File: config.mk
export PLATFORM = asap7
export DESIGN_NAME = syndrome_t3_gf10_seq_flat
export DESIGN_NICKNAME = d
export VERILOG_FILES = /design/src/rtl/syndrome_t3_gf10_seq_if.sv /design/src/rtl/syndrome_t3_gf10_seq.sv /design/src/flat_wrapper.sv
export SDC_FILE = /design/constraint.sdc
export NUM_CORES = 1
export LEC_CHECK = 0
export BUFFER_PORTS_ARGS = -buffer_cell BUFx2_ASAP7_75t_R
export CAP_MARGIN = 20
export CORE_ASPECT_RATIO = 1.1
export CORE_MARGIN = 1.2
export CORE_UTILIZATION = 34
export CORNER = TC
export DETAILED_ROUTE_END_ITERATION = 6
export GPL_TIMING_DRIVEN = 0
export SETUP_SLACK_MARGIN = 10.0
export SLEW_MARGIN = 10
export SYNTH_ARGS = -nofsm -noshare
export SYNTH_HDL_FRONTEND = slang
export SYNTH_SLANG_ARGS = --single-unit
File: constraint.sdc
# times in ps, capacitances in fF
create_clock -name clk -period 370 [get_ports clk]
set_input_delay 74 -clock clk [delete_from_list [all_inputs] [get_ports clk]]
set_output_delay 74 -clock clk [all_outputs]
set_load 10 [all_outputs]
File: src/rtl/syndrome_t3_gf10_seq_if.sv
// ============================================================================
//  syndrome_t3_gf10_seq_if
//  Bit-stream input and syndrome output bundle for the t=3 syndrome generator.
//  Revision: 1.0
// ============================================================================
`default_nettype none

interface syndrome_t3_gf10_seq_if #(
    parameter int GF_LEN = 10
);
    logic              in_valid;
    logic              in_bit;
    logic              in_ctr_flush;
    logic              out_ctr_en;
    logic              out_ctr_done;
    logic [GF_LEN-1:0] out_synd1;
    logic [GF_LEN-1:0] out_synd3;
    logic [GF_LEN-1:0] out_synd5;
    logic              out_zero;

    modport master (
        output in_valid, in_bit, in_ctr_flush,
        input  out_ctr_en, out_ctr_done, out_synd1, out_synd3, out_synd5, out_zero
    );

    modport slave (
        input  in_valid, in_bit, in_ctr_flush,
        output out_ctr_en, out_ctr_done, out_synd1, out_synd3, out_synd5, out_zero
    );
endinterface

`default_nettype wire

File: src/rtl/syndrome_t3_gf10_seq.sv
// ============================================================================
//  syndrome_t3_gf10_seq
//  Bit-serial S1/S3/S5 syndrome generator, t=3 BCH over GF(2^10).
//  Revision: 1.0
// ============================================================================
`default_nettype none

module syndrome_t3_gf10_seq #(
    parameter int GF_LEN     = 10,
    parameter int CW_LEN     = 1023,
    parameter int KEY_EQ_BUF = 8
) (
    input  logic                    clk,
    input  logic                    in_ctr_Srst_n,
    syndrome_t3_gf10_seq_if.slave   bus
);
    localparam int BW  = (CW_LEN > 1) ? $clog2(CW_LEN) : 1;
    localparam int CWW = (KEY_EQ_BUF > 1) ? $clog2(KEY_EQ_BUF) : 1;

    localparam logic [BW-1:0]     c_last_bit = BW'(CW_LEN - 1);
    localparam logic [CWW-1:0]    c_last_cw  = CWW'(KEY_EQ_BUF - 1);
    // Low-order terms of x^10 = x^3 + 1 fed back when the top bit shifts out
    localparam logic [GF_LEN-1:0] c_poly_low = GF_LEN'(9);

    generate
        if (GF_LEN != 10) begin : g_bad_gf_len
            $error("syndrome_t3_gf10_seq: GF_LEN must be 10");
        end
        if (CW_LEN < 2 || CW_LEN > 1023) begin : g_bad_cw_len
            $error("syndrome_t3_gf10_seq: CW_LEN must be in 2..1023");
        end
        if (KEY_EQ_BUF < 1) begin : g_bad_key_eq_buf
            $error("syndrome_t3_gf10_seq: KEY_EQ_BUF must be >= 1");
        end
    endgenerate

    typedef enum logic [0:0] {
        IDLE  = 1'b0,
        ACCUM = 1'b1
    } phase_t;

    function automatic logic [GF_LEN-1:0] mul_alpha_n(
        input logic [GF_LEN-1:0] a,
        input int                n
    );
        logic [GF_LEN-1:0] v;
        v = a;
        for (int k = 0; k < n; k++) begin
            v = {v[GF_LEN-2:0], 1'b0} ^ (v[GF_LEN-1] ? c_poly_low : '0);
        end
        return v;
    endfunction

    logic [GF_LEN-1:0] r_acc1, r_acc3, r_acc5;
    logic [BW-1:0]     r_bit_cnt;
    logic [CWW-1:0]    r_cw_cnt;
    logic [GF_LEN-1:0] r_synd1, r_synd3, r_synd5;
    logic              r_zero, r_en, r_done;

    logic [GF_LEN-1:0] w_acc1_nxt, w_acc3_nxt, w_acc5_nxt;
    logic [BW-1:0]     w_bit_cnt_nxt;
    logic [CWW-1:0]    w_cw_cnt_nxt;
    logic [GF_LEN-1:0] w_synd1_nxt, w_synd3_nxt, w_synd5_nxt;
    logic              w_zero_nxt, w_en_nxt, w_done_nxt;

    logic [GF_LEN-1:0] w_in_ext;
    logic [GF_LEN-1:0] w_h1, w_h3, w_h5;
    phase_t            w_phase;
    logic              w_last;

    assign w_in_ext = GF_LEN'(bus.in_bit);
    assign w_h1     = mul_alpha_n(r_acc1, 1) ^ w_in_ext;
    assign w_h3     = mul_alpha_n(r_acc3, 3) ^ w_in_ext;
    assign w_h5     = mul_alpha_n(r_acc5, 5) ^ w_in_ext;
    assign w_phase  = (r_bit_cnt == '0) ? IDLE : ACCUM;
    assign w_last   = (r_bit_cnt == c_last_bit);

    always_comb begin
        w_acc1_nxt    = r_acc1;
        w_acc3_nxt    = r_acc3;
        w_acc5_nxt    = r_acc5;
        w_bit_cnt_nxt = r_bit_cnt;
        w_cw_cnt_nxt  = r_cw_cnt;
        w_synd1_nxt   = r_synd1;
        w_synd3_nxt   = r_synd3;
        w_synd5_nxt   = r_synd5;
        w_zero_nxt    = r_zero;
        w_en_nxt      = 1'b0;
        w_done_nxt    = 1'b0;

        // Flush beats a coincident valid bit, including the final one
        if (bus.in_ctr_flush) begin
            w_bit_cnt_nxt = '0;
        end else if (bus.in_valid) begin
            if (w_phase == IDLE) begin
                w_acc1_nxt    = w_in_ext;
                w_acc3_nxt    = w_in_ext;
                w_acc5_nxt    = w_in_ext;
                w_bit_cnt_nxt = BW'(1);
            end else begin
                w_acc1_nxt = w_h1;
                w_acc3_nxt = w_h3;
                w_acc5_nxt = w_h5;
                if (w_last) begin
                    w_synd1_nxt   = w_h1;
                    w_synd3_nxt   = w_h3;
                    w_synd5_nxt   = w_h5;
                    w_zero_nxt    = (w_h1 == '0) && (w_h3 == '0) && (w_h5 == '0);
                    w_en_nxt      = 1'b1;
                    w_done_nxt    = (r_cw_cnt == c_last_cw);
                    w_cw_cnt_nxt  = (r_cw_cnt == c_last_cw) ? '0 : r_cw_cnt + CWW'(1);
                    w_bit_cnt_nxt = '0;
                end else begin
                    w_bit_cnt_nxt = r_bit_cnt + BW'(1);
                end
            end
        end
    end

    always_ff @(posedge clk) begin
        if (!in_ctr_Srst_n) begin
            r_acc1    <= '0;
            r_acc3    <= '0;
            r_acc5    <= '0;
            r_bit_cnt <= '0;
            r_cw_cnt  <= '0;
            r_synd1   <= '0;
            r_synd3   <= '0;
            r_synd5   <= '0;
            r_zero    <= 1'b0;
            r_en      <= 1'b0;
            r_done    <= 1'b0;
        end else begin
            r_acc1    <= w_acc1_nxt;
            r_acc3    <= w_acc3_nxt;
            r_acc5    <= w_acc5_nxt;
            r_bit_cnt <= w_bit_cnt_nxt;
            r_cw_cnt  <= w_cw_cnt_nxt;
            r_synd1   <= w_synd1_nxt;
            r_synd3   <= w_synd3_nxt;
            r_synd5   <= w_synd5_nxt;
            r_zero    <= w_zero_nxt;
            r_en      <= w_en_nxt;
            r_done    <= w_done_nxt;
        end
    end

    assign bus.out_ctr_en   = r_en;
    assign bus.out_ctr_done = r_done;
    assign bus.out_synd1    = r_synd1;
    assign bus.out_synd3    = r_synd3;
    assign bus.out_synd5    = r_synd5;
    assign bus.out_zero     = r_zero;

endmodule

`default_nettype wire

File: src/flat_wrapper.sv
// flat-port wrapper written by rule: the top's interface ports become plain ports
module syndrome_t3_gf10_seq_flat 
#(
    parameter int GF_LEN     = 10,
    parameter int CW_LEN     = 1023,
    parameter int KEY_EQ_BUF = 8
)
  (clk, in_ctr_Srst_n, bus_in_valid, bus_in_bit, bus_in_ctr_flush, bus_out_ctr_en, bus_out_ctr_done, bus_out_synd1, bus_out_synd3, bus_out_synd5, bus_out_zero);
  syndrome_t3_gf10_seq_if #(.GF_LEN(GF_LEN)) bus_i ();
  input  logic clk;
  input  logic in_ctr_Srst_n;
  input wire logic [$bits(bus_i.in_valid)-1:0] bus_in_valid;
  input wire logic [$bits(bus_i.in_bit)-1:0] bus_in_bit;
  input wire logic [$bits(bus_i.in_ctr_flush)-1:0] bus_in_ctr_flush;
  output wire logic [$bits(bus_i.out_ctr_en)-1:0] bus_out_ctr_en;
  output wire logic [$bits(bus_i.out_ctr_done)-1:0] bus_out_ctr_done;
  output wire logic [$bits(bus_i.out_synd1)-1:0] bus_out_synd1;
  output wire logic [$bits(bus_i.out_synd3)-1:0] bus_out_synd3;
  output wire logic [$bits(bus_i.out_synd5)-1:0] bus_out_synd5;
  output wire logic [$bits(bus_i.out_zero)-1:0] bus_out_zero;
  assign bus_i.in_valid = bus_in_valid;
  assign bus_i.in_bit = bus_in_bit;
  assign bus_i.in_ctr_flush = bus_in_ctr_flush;
  assign bus_out_ctr_en = bus_i.out_ctr_en;
  assign bus_out_ctr_done = bus_i.out_ctr_done;
  assign bus_out_synd1 = bus_i.out_synd1;
  assign bus_out_synd3 = bus_i.out_synd3;
  assign bus_out_synd5 = bus_i.out_synd5;
  assign bus_out_zero = bus_i.out_zero;
  syndrome_t3_gf10_seq #(.GF_LEN(GF_LEN), .CW_LEN(CW_LEN), .KEY_EQ_BUF(KEY_EQ_BUF)) u_core (.clk(clk), .in_ctr_Srst_n(in_ctr_Srst_n), .bus(bus_i));
endmodule
After elaboration in Yosys (flattened, before gate mapping)
Cells that the tools add are included.
{"block": "op_classes", "addsub": 2, "n_eq_ne": 2, "n_mux": 16, "bitwise": 17, "reduce_logical": 11}
{"cell": "$xor 10x10->10", "count": 9}
{"cell": "$mux 10", "count": 5}
{"cell": "$logic_not 10->1", "count": 4}
{"cell": "$mux 4", "count": 9}
{"cell": "$xor 10x1->10", "count": 3}
{"cell": "$add 10x1->10 const B", "count": 1}
{"cell": "$eq 10x10->1 const B", "count": 1}
{"cell": "$not 1->1", "count": 5}
{"cell": "$reduce_or 5->1", "count": 1}
{"cell": "$reduce_and 4->1", "count": 1}
{"cell": "$reduce_or 4->1", "count": 1}
{"cell": "$add 3x1->3 const B", "count": 1}
{"cell": "$eq 3x3->1 const B", "count": 1}
{"cell": "$mux 3", "count": 1}
{"cell": "$logic_and 1x1->1", "count": 2}
{"cell": "$reduce_and 2->1", "count": 1}
{"cell": "$reduce_or 2->1", "count": 1}
{"cell": "$mux 1", "count": 1}
{"block": "word_totals", "regBits": 76, "output_inout_bits": 33}

Depth between registers and ports, before layout
Gate-level depths: netlist of the first run.
{"block": "logic_depth", "ltp_word": 13, "depth_mapped": 6, "ltp_nobuf": 4}

Worst setup path before layout of the first run
OpenSTA, ideal clock, no wires.
{"block": "synth_timing", "path_type": "register -> register", "start": "register u_core.r_bit_cnt[5]", "end": "register u_core.r_bit_cnt[8]", "t_arrival_ps": 246.1, "required_time_ps": 349.6, "setup_slack_ps": 103.5, "stages_incl_launch_ff": 6, "n_path_buf": 1, "period_less_slack_ps": 266.5, "path_cell_list": "DFFHQNx1 OR5x1 BUFx6f OR5x1 XOR2x2 AND3x1"}
{"block": "synth_between", "elab_chain_cells": 3, "elab_cells_between_ends": 5, "classes_between": "add/sub (1); eq/ne (1); mux (2); reduce/logical (1)"}
{"element": "from (decl)", "line_no": "syndrome_t3_gf10_seq.sv:55", "source": "logic [BW-1:0] r_bit_cnt;"}
{"element": "from (signal assigned)", "line_no": "syndrome_t3_gf10_seq.sv:137", "source": "r_bit_cnt <= w_bit_cnt_nxt;"}
{"element": "$add 10x1->10 / $eq 10x10->1 (equally long branches)", "line_no": "syndrome_t3_gf10_seq.sv:114, syndrome_t3_gf10_seq.sv:76"}
{"element": "$mux 10", "line_no": "syndrome_t3_gf10_seq.sv:104", "source": "if (w_last) begin"}
{"element": "$mux 10 (*)", "line_no": "syndrome_t3_gf10_seq.sv:95", "source": "if (w_phase == IDLE) begin"}
Mark *: on every way between the ends. The rest lies on a longest branch, timed or not.
A chain may end at the register's enable or synchronous reset.

Final worst setup path of the first run
{"block": "layout_timing", "start": "register u_core.r_bit_cnt[5]", "end": "register u_core.r_synd5[5] (netlist: u_core.bus.out_synd5[5])"}
{"block": "layout_between", "elab_chain_cells": 3, "elab_cells_between_ends": 4, "classes_between": "eq/ne (1); bitwise (1); reduce/logical (2)"}
{"element": "$logic_not 10->1", "line_no": "syndrome_t3_gf10_seq.sv:75", "source": "assign w_phase = (r_bit_cnt == '0) ? IDLE : ACCUM;"}
{"element": "$not 1->1 (no source line)"}
{"element": "$reduce_and 4->1 (no source line) (*)"}
{"element": "to (signal assigned)", "line_no": "syndrome_t3_gf10_seq.sv:141", "source": "r_synd5 <= w_synd5_nxt;"}
{"element": "to (decl)", "line_no": "syndrome_t3_gf10_seq.sv:57", "source": "logic [GF_LEN-1:0] r_synd1, r_synd3, r_synd5;"}
Marked as above.

==> results, run 1 <==
- The fraction of final layout cells sized beyond drive strength 1 is 35.1%.
- The total core area is 154 um2.
- Based on the critical path, the design can be clocked at up to 3650 MHz.
- Sequential elements use 41.4% of the synthesized area.
- The synthesized design spends more area on one cell type than any other, namely DFFHQNx1.
- The number of max-slew violations in the final report is 0.
- The maximum vdd drop is 0.00159 V.
- The period utilization is 74.0%.
- The total of buffers placed on input and output ports is 34.
- The number of flip-flops and latches in the synthesized netlist is 76.
- For the worst setup path, the data required time is 428 ps.
- CTS placed an instance of BUFx4 at the clock tree root.
- The number of buffers inserted during clock tree synthesis is 9.
- The total length of routed wires is 1130 um.
- The worst hold margin is 48.4 ps.
- Clock skew on the completed layout was measured at 4.12 ps.
- The largest net degree at the start of global routing is 12.
- The post-route DRC violation count is 0.
- After detailed placement, the total cell area comes to 58.8 um2.
- For this run, the number of Yosys warnings is 1.
- At the later pin of the worst-skew pair, clock insertion delay measures 63 ps.
- Once layout is done, the placed cells without fillers occupy 60.5 um2.
- The hold buffer count at CTS is 0.
- Power spread over the standard cell area amounts to 7140 mW/mm2.
- The launching element type of the critical path is a register.
- By area the synthesized netlist is led by DFFHQNx1 (41%), AO21x1 (9.1%), OA211x2 (7.0%).
- After the first detailed-routing iteration, the DRC count stood at 73.
- The net count reported at finish is 471.
- The startpoint identified for the worst register-to-register timing path is u_core.r_bit_cnt[5].
- The post-cts resize count is 0.
- The congestion estimate from routability-driven global placement came to 0.544.
- The residual overflow from global routing is 0.
- The worst relative slew slack is 69.3%.
- The most common cell after layout, fill and taps aside is DFFHQNx1.
- The depth of the CTS H-tree is 3.
- The number of maximum-capacitance violations is 0.
- The register clock-pin slew on the reported worst setup and hold paths is 23 ps.
- Summed over all nets, the half-perimeter wirelength after detailed placement is 813 um.
- Setup repair after global routing left no endpoint under its margin.
- At the placement stage, the worst setup path has a slack of 54.5 ps.
- The worst register-to-register path has a depth of 6.
- The first global-routing pass estimated 1770 um of wire.
- The flow ran to the end, and the final reports show no timing, DRC or antenna violations.
- The synthesized netlist net count is 426.
- The post-synthesis area per instance is 0.127 um2.
- The clock period minus worst slack is 274 ps.
- In this run the register-to-register setup slack is 96 ps.
- The element type at the critical path end is a register.
- The kind of critical path is reg2reg.
- The final setup violation count is 0.
- In the global route stage, overall resource usage came out at 6.19%.
- The number of ports placed on the die boundary is 38.
- The peak fanout along the critical path is 10.
- TritonCTS built the clock tree.
- The buffer levels on the longest clock path is 2.
- For the worst setup path, the data arrival time is 331 ps.
- The setup slack after layout is 96.3 ps.
- Dividing the detail-routed wire length by the instance count gives 1.99 um.
- The die boundary width is 14.4 um.
- The number of inserted diodes is 0.
- The floorplan has 48 rows.
- Clock tree synthesis found a total of 76 sinks.
- The via count is 3770.
- The most critical setup path has its endpoint at u_core.bus.out_synd5[5].
- Buffers added to address setup during post-CTS repair amount to 0.
- Counting distinct cell types in the post-synthesis netlist gives 31.
- The destination of the worst register-to-register timing path is u_core.bus.out_synd5[5].
- The vertical die dimension is 15.6 um.
- At the pin with the least slew margin, the transition time is 98.1 ps.
- Once the floorplan was initialized, standard cells occupied 34.8% of the core.
- The critical path starts at u_core.r_bit_cnt[5].
- The tightest min-delay check is of the in2reg type.
- The library cells used most frequently in the layout, excluding fill and tap cells, are DFFHQNx1 (76), INVx1 (67), BUFx2 (58).
- The leakage power total is 59.9 nW.
- The mapped netlist covers 53.6 um2.
- The total count of hold-check failures in the final report was 0.
- The length of the first detailed-routing pass in iterations is 3.
- The via count of the first global-routing pass was 3601.
- The post-synthesis instance total is 421.
- Compared with the post-synthesis result, the final layout area differs by 13.0%.
- The die covers 224 um2.
- The fraction of synthesized cell area taken by the top area cell type is 41.4%.
- After detailed routing, the number of vias per cell comes to 6.66.
- The count of nets left with antenna violations once routing finished came out at 0.
- The accumulated negative setup slack is 0 ps.
==> state kept, by name (all words and copies together) (netlist names) <==
| name | flops |
|---|---|
| u_core.bus.out_synd1 | 10 |
| u_core.bus.out_synd3 | 10 |
| u_core.bus.out_synd5 | 10 |
| u_core.r_acc1 | 10 |
| u_core.r_acc3 | 10 |
| u_core.r_acc5 | 10 |
| u_core.r_bit_cnt | 10 |
| u_core.r_cw_cnt | 3 |
| u_core.bus.out_ctr_done | 1 |
| u_core.bus.out_ctr_en | 1 |
| u_core.bus.out_zero | 1 |
==> logic make-up (layout without fill, tap and decap cells) <==
kind of cell    after synthesis  in the layout  share of synthesized area (%)
compound gates              130            130                           25.2
xor+xnor                     17             17                           5.09
buf+inv                      99            148                           10.3
flops                        76             76                           41.4
simple gates                 99             99                           18.1
==> synth_stat cells <==
| library cell | count |
|---|---|
| OR4x1 | 5 |
| OA211x2 | 32 |
| XNOR2x2 | 9 |
| XOR2x2 | 8 |
| AO31x2 | 1 |
| AO21x1 | 56 |
| INVx1 | 67 |
| OR2x2 | 2 |
| NAND3x1 | 1 |
| AND2x2 | 11 |
| BUFx6f | 2 |
| AO32x1 | 1 |
| AND2x4 | 1 |
| OAI21x1 | 3 |
| NOR2x1 | 5 |
| NOR3x2 | 1 |
| NAND2x1 | 7 |
| OR5x1 | 4 |
| BUFx2 | 23 |
| DFFHQNx1 | 76 |
| AND5x1 | 4 |
| AND3x1 | 18 |
| BUFx3 | 7 |
| OR3x1 | 24 |
| NOR3x1 | 1 |
| AND4x1 | 11 |
| AOI211x1 | 1 |
| NAND2x2 | 1 |
| AOI21x1 | 21 |
| OA21x2 | 15 |
| AND4x2 | 3 |
==> worst min-delay path by stage <==
| stage | from | end | slack [ps] | cells after the start |
|---|---|---|---|---|
| finish | bus_in_valid | u_core.r_acc3[6] | 48 | 3 |
| global route | bus_in_valid | u_core.r_acc3[6] | 45 | 3 |
| CTS | bus_in_valid | u_core.r_acc3[6] | 46 | 3 |
| detailed placement | u_core.bus.out_synd5[0] | u_core.bus.out_synd5[0] | 61 | 1 |
| global placement | u_core.bus.out_synd5[0] | u_core.bus.out_synd5[0] | 61 | 1 |
| floorplan | u_core.bus.out_synd5[0] | u_core.bus.out_synd5[0] | 56 | 1 |
==> critical path: stages (launching register included) <==
cell and delay [ps]:
DFFHQNx1 67, OR5x1 54, BUFx6f 24, NOR3x2 25, NAND2x2 26, BUFx3 33, OA211x2 34
==> where the power goes <==
group / switching [mW] / internal (mW) / leakage, nW / total [mW]
combinational: 0.0194 / 0.00945 / 41.3 / 0.0289
sequential: 0.000918 / 0.243 / 16.6 / 0.244
clock: 0.0825 / 0.0772 / 2.00 / 0.160
total: 0.103 / 0.329 / 59.9 / 0.432
==> cell type report <==
type | count | area (um2)
plain buffers | 32 | 2.58
multi-input cells | 246 | 25.9
well taps | 96 | 2.80
fillers | 779 | 93.5
repair buffers | 34 | 2.48
inverters | 67 | 2.93
flip-flops and latches | 76 | 22.2
clock buffers | 15 | 1.66
==> metrics by stage <==
stage	power (mW)	std cells	utilization, %
floorplan	0.277	421	-
global placement	0.282	551	38.2
detailed placement	0.283	551	38.2
CTS	0.433	566	39.3
global route	0.442	566	39.3
finish	0.432	566	39.3
==> metal layers <==
| layer | part of all wire (%) | routed length, um | vias up | GRT usage [%] |
|---|---|---|---|---|
| M7 | 0 | 0 | - | 0 |
| M6 | 0 | 0 | 0 | 0 |
| M5 | 3.3 | 37 | 0 | 2.16 |
| M4 | 4.9 | 55 | 45 | 1.43 |
| M3 | 53 | 594 | 127 | 13.5 |
| M2 | 39 | 440 | 2070 | 12.8 |
| M1 | - | - | 1528 | - |
No activity file was read; power rests on OpenSTA's default activity.
==> run 2: changes to the inputs <==
clock period = 265 ps   (was 370 ps; I/O delays follow)
==> results, run 2 (synthesis results as in run 1) <==
- The delay contributed by the slowest stage of the critical path is 58 ps.
- The design internal power is 0.501 mW.
- The first global-routing pass estimated 1840 um of wire.
- The number of maximum-capacitance violations is 0.
- The total power is 0.659 mW.
- The required time at the endpoint of the critical path is 317 ps.
- The cell area power density is 10400 mW/mm2.
- For this run, the total global-route usage over all layers was measured as 6.38%.
- The initial cell density of the core is 34.8%.
- The run finished with clean final reports.
- The period utilization is 97.8%.
- The total count of hold-check failures in the final report was 0.
- Sequential cells account for 51.6% of the total power.
- The finished layout holds 588 standard cells, fillers aside.
- In this run the tightest slew margin relative to its limit is 70.0%.
- The number of placed cells counting well taps is 551.
- Setup repair after global routing could not meet its margin everywhere.
- The number of buffers inserted during clock tree synthesis is 9.
- The post-route netlist has 38.8% of its cells at a drive strength greater than 1.
- Clock-pin slew was measured on the worst setup and hold paths at 25 ps.
- The worst hold-check path type is in2reg.
- The library cells used most frequently in the layout, excluding fill and tap cells, are DFFHQNx1 (75), INVx1 (65), BUFx2 (56), AO21x1 (56), OA211x2 (32).
- Across all hold checks on the routed design, the worst slack comes to 29.0 ps.
- The total length of routed wires is 1170 um.
- The total area inside the core boundary comes to 154 um2.
- Entering global routing, the biggest net connects 14 pins.
- The clock network accounts for 42.3% of the total power.
- The length of the first detailed-routing pass in iterations is 4.
- The kind of cell with the highest combined delay along the critical path is simple AND/OR/NAND/NOR gates.
- The area growth from synthesis to layout is 18.1%.
- The library cell used most frequently in the layout, excluding fill and tap cells, is DFFHQNx1.
- IR analysis of the VDD net gives a maximum drop of 0.00295 V.
- Dividing the detail-routed wire length by the instance count gives 1.99 um.
- For this design, the CTS-stage hold fixing added 0 buffers.
- The startpoint of the worst register-to-register path is u_core.r_bit_cnt[2].
- The worst hold path begins at bus_in_valid.
- Summed over all layers, the global routing overflow is 0.
- Clock latency on the worst-skew pair, taken at its later pin, is 64 ps.
- For the final database, setup skew stands at 4.57 ps.
- Once detailed placement completed, the half-perimeter wirelength came to 822 um.
- The number of design-rule violations left by the first detailed-router iteration is 73.
- Together, buffers and inverters on the worst path number 2.
- The vertical die dimension is 15.6 um.
- The worst setup path is captured at a register.
- 38 I/O pins were placed.
- The leakage power total is 66.5 nW.
- The floorplan has 48 rows.
- The final layout contains 492 nets.
- The TritonCTS clock tree is done.
- The most critical setup path has its startpoint at u_core.r_bit_cnt[2].
- Of the total power, the share spent switching nets is 24.0%.
- In this run, the combinational gates consume 6.2% of the power.
- By instance count, the cell type seen most on the critical path is BUFx6f.
- The antenna violation net count after detailed routing is 0.
- Measured along the x axis, the die boundary spans 14.4 um.
- At the worst endpoint, the arrival time is 311 ps.
- The worst setup slack for register-to-register paths is 6 ps.
- At the pin with the least slew margin, the transition time is 96.1 ps.
- The placer congestion estimate is 0.552.
- The H-tree generated during clock tree synthesis spans 3 levels.
- The peak fanout along the critical path is 6.
- The launching element type of the critical path is a register.
- After detailed placement, the total cell area comes to 58.8 um2.
- Traced cell by cell, the critical path runs through OR5x1 > BUFx6f > NOR3x2 > BUFx6f > AND2x4 > AND4x2.
- The clock period minus worst slack is 259 ps.
- Setup violations remaining at the end of the flow were counted as 0.
- The tree is rooted in a BUFx4.
- The die covers 224 um2.
- Clock tree synthesis found a total of 76 sinks.
- The number of inserted diodes is 0.
- The routed layout has 3944 vias.
- The post-route DRC violation count is 0.
- Based on the critical path, the design can be clocked at up to 3860 MHz.
- In the routed layout, each cell is associated on average with a via count of 6.71.
- Among all stages on the critical path, the largest delay is contributed by DFFHQNx1.
- The via count of the first global-routing pass is 3727.
- The worst setup path is of the reg2reg kind.
- Counting along the longest clock path gives a buffer depth of 2.
- The switching power is 0.158 mW.
- The number of max-slew violations in the final report is 0.
- The finished layout cell area is 63.3 um2.
- The total of buffers placed on input and output ports is 34.
-- run 2: changes by cell type in the layout (fill, tap and decap cells not counted) --
cell,before,now
AND3x1,18,17
AND3x2,0,1
BUFx10,1,0
BUFx2,58,56
BUFx24,0,2
BUFx3,7,23
BUFx4f,4,2
BUFx6f,2,7
DFFHQNx1,76,75
DFFHQNx2,0,1
INVx1,67,65
INVx2,0,2
INVx3,0,4
-- run 2: worst min-delay path, stage by stage --
cell	delay, ps
BUFx3	20
AO21x1	22
AOI21x1	10
-- run 2: repair_timing --
| action | 4_1_cts | 5_1_grt |
|---|---|---|
| pin swaps | 5 | 13 |
| setup buffers | 14 | 5 |
| gates resized for setup | 4 | 12 |
| endpoints found under the setup margin | 58 | 57 |
| cloned | 1 | 1 |
-- run 2: final timing paths --
| path | cells past startpoint | end |
|---|---|---|
| worst max-delay path | 6 | u_core.bus.out_ctr_done |
| worst min-delay path | 3 | u_core.r_acc3[6] |
| worst max register to register | 6 | u_core.bus.out_ctr_done |
| worst min register to register | 1 | u_core.bus.out_synd5[0] |
-- run 2: power groups by stage --
stage	Sequential, mW	Clock (mW)	Combinational (mW)
6_report	0.340	0.278	0.0408
5_1_grt	0.340	0.290	0.0427
4_1_cts	0.340	0.280	0.0405
3_5_place_dp	0.355	0	0.0400
3_3_place_gp	0.355	0	0.0398
2_1_floorplan	0.354	0	0.0330
-- run 2: layer usage --
metal / part of all wire, % / routed length [um] / track usage, %
M2: 39 / 459 / 13.3
M3: 52 / 609 / 13.8
M4: 5.3 / 62 / 1.47
M5: 3.2 / 37 / 2.19
M6: 0 / 0 / 0
M7: 0 / 0 / 0
-- run 2: through the flow --
stage	util, %	setup TNS, ps	setup WS [ps]
finish	41.1	0	5.92
global route	41.1	-0.275	-0.275
CTS	40.6	0	4.88
detailed placement	38.2	-445	-29.8
global placement	38.2	-376	-27.8
floorplan	-	0	8.38
-- run 2: cell type report --
type	instances	area (um2)
clock inverters	4	0.292
flip-flops and latches	76	22.2
inverters	67	2.96
plain buffers	32	2.80
fillers	780	90.7
well taps	96	2.80
multi-input cells	246	25.9
repair buffers	55	4.43
clock buffers	12	1.91
==> run 3: changes to the inputs <==
--- a/config.mk
+++ b/config.mk
@@ -13,2 +13,3 @@
 export CORNER = TC
+export CTS_BUF_LIST = BUFx16f_ASAP7_75t_R
 export DETAILED_ROUTE_END_ITERATION = 6
--- a/constraint.sdc
+++ b/constraint.sdc
@@ -4,2 +4,2 @@
 set_output_delay 53 -clock clk [all_outputs]
-set_load 10 [all_outputs]
+set_load 2 [all_outputs]
==> results, run 3 (synthesis results as in run 1) <==
- The top cell types in the final layout, fill and taps aside, are DFFHQNx1 (75), INVx1 (66), AO21x1 (56).
- For this design the ratio of total power to cell area is 12900 mW/mm2.
- The number of clock sinks seen by CTS is 76.
- The most common cell after layout, fill and taps aside is DFFHQNx1.
- The area growth from synthesis to layout is 20.8%.
- Together, buffers and inverters on the worst path number 2.
- Setup repair after global routing could not meet its margin everywhere.
- For this run, the slowest stage of the critical path takes 54 ps.
- The detailed router finished its first iteration with 79 violations.
- Data on the critical path arrives at its endpoint at 290 ps.
- Including well taps, the total number of placed cells is 551.
- After filler insertion, the fill cell instance count of the layout stands at 771.
- The run finished with clean final reports.
- Input and output buffers added on the ports amount to 34.
- The cell family contributing the most delay on the critical path is simple AND/OR/NAND/NOR gates.
- The number of antenna diodes in the final layout is 0.
- The global-route wire length before repair is 1830 um.
- The M4 usage is 1.64%.
- The total length of routed wires is 1160 um.
- The sequential cells in the finished layout cover a total of 22.2 um2.
- The maximum vdd drop is 0.00387 V.
- The worst relative slew slack is 70.6%.
- TritonCTS built the clock tree.
- The footprint of the multi-input gates is 25.9 um2.
- The worst-skew pair later-pin latency is 48 ps.
- The H-tree was split into 3 levels.
- The element type at the critical path end is a register.
- The post-route DRC violation count is 0.
- The global routing usage on M2 is 13.2%.
- The leakage power total is 69.0 nW.
- Before antenna repair, the detailed router went through 3 iterations.
- The final setup violation count is 0.
- The layer carrying the most global-route usage is M3.
- The antenna violation net count after detailed routing is 0.
- The total count of hold-check failures in the final report is 0.
- The launching element type of the critical path is a register.
- The hold buffer count at CTS is 0.
- The required time at the endpoint of the critical path is 299 ps.
- The placed wire-length estimate is 822 um.
- The placed standard-cell area is 58.8 um2.
- The peak fanout along the critical path is 6.
- The die covers 224 um2.
- The congestion estimate from routability-driven global placement came to 0.552.
- The most numerous cell type found on the critical path is BUFx6f.
- For the pin with the worst max-slew slack, the measured transition is 94.0 ps.
- The mean number of vias per cell is 6.49.
- The region available for standard cell placement spans 154 um2.
- The setup slack after layout is 8.28 ps.
- The via count is 3797.
- Counting along the longest clock path gives a buffer depth of 2.
- The die boundary width is 14.4 um.
- The number of max-slew violations in the final report is 0.
- The fraction of final layout cells sized beyond drive strength 1 is 38.0%.
- Entering global routing, the biggest net connects 14 pins.
- Across the routed clock network, the largest skew measured is 3.85 ps.
- The kind of critical path is reg2reg.
- Timing analysis after detailed placement gives a worst setup slack of -29.8 ps.
- After clock tree synthesis, the clock-pin slew on the worst setup and hold paths is 11 ps.
- The routing usage on M3 is 13.8%.
- The number of cell rows is 48.
- The net count reported at finish is 489.
- The initial cell density of the core is 34.8%.
- Timing would allow up to 3900 MHz.
- On the critical path, the stage with the largest delay is an instance of DFFHQNx1.
- The vertical die dimension is 15.6 um.
- The min-delay analysis places its worst path in the category in2reg.
- The routed length per placed instance is 1.98 um.
- The clock period minus worst slack is 257 ps.
- Walking the worst path, the cells encountered are OR5x1 > BUFx6f > NOR3x2 > BUFx6f > AND2x4 > AND4x2.
- The finished cells cover 64.7 um2.
- The accumulated negative setup slack is 0 ps.
- The period utilization is 96.9%.
- Global routing used 6.36% of the available tracks across all layers.
- The total overflow left after global routing is 0.
- The clock root buffer is BUFx16f.
- 38 I/O pins were placed.
- The via count of the first global-routing pass is 3686.
- The post-route non-filler standard cell count is 585.
- Max-cap violations in this run came to 0.
- The number of buffers inserted during clock tree synthesis is 9.
- Total power for the finished layout comes to 0.833 mW.
==> run 3: changes by cell type in the layout (fill, tap and decap cells not counted), sizes merged <==
cell / previous run / this run
INV: 71 / 72
BUF: 99 / 95
==> run 3: final cells by class <==
cell class	instances	share of cell area, %
tap	96	4.33
inverter	67	4.55
multi-input combinational	246	40.0
timing repair buffer	52	6.44
buffer	32	4.39
clock inverter	5	0.541
clock buffer	11	5.45
sequential	76	34.3
==> run 3: per-stage QoR <==
stage                     hold WS [ps]  utilization, %
after floorplan                   56.5               -
after global placement            61.5            38.2
after detailed placement          61.6            38.2
after CTS                         45.8            41.7
after global routing              49.0            42.0
final                             48.1            42.0
==> run 3: report_power, final <==
part	switching [mW]	internal, mW
combinational	0.0268	0.0137
clock	0.156	0.290
sequential	0.00126	0.345
==> run 3: per-layer routing <==
layer | part of all wire, % | vias up | routed length, um
M1 | - | 1565 | -
M2 | 40 | 2057 | 465
M3 | 52 | 143 | 601
M4 | 5.0 | 32 | 58
M5 | 3.0 | 0 | 35
M6 | 0 | 0 | 0
M7 | 0 | - | 0
==> run 3: timing repair <==
action                                  in CTS  in global routing
setup buffers                               13                  4
pin swaps                                    6                  6
gates resized for setup                     10                  6
gates cloned                                 1                  0
endpoints found under the setup margin      53                 59
hold endpoints to repair                     0                  0
==> run 3: path summary, 6_finish.rpt <==
kind / to / startpoint / depth (start not counted) / slack (ps)
worst max-delay path: u_core.bus.out_ctr_done / u_core.r_bit_cnt[2] / 6 / 8
worst min-delay path: u_core.r_acc3[6] / bus_in_valid / 3 / 48
worst max register to register: u_core.bus.out_ctr_done / u_core.r_bit_cnt[2] / 6 / 8
worst min register to register: u_core.bus.out_synd5[0] / u_core.bus.out_synd5[0] / 1 / 63
==> run 3: worst reg2reg max path, stage by stage (launching register included) <==
cell      delay [ps]
DFFHQNx1          54
OR5x1             53
BUFx6f            23
NOR3x2            30
BUFx6f            30
AND2x4            20
AND4x2            34
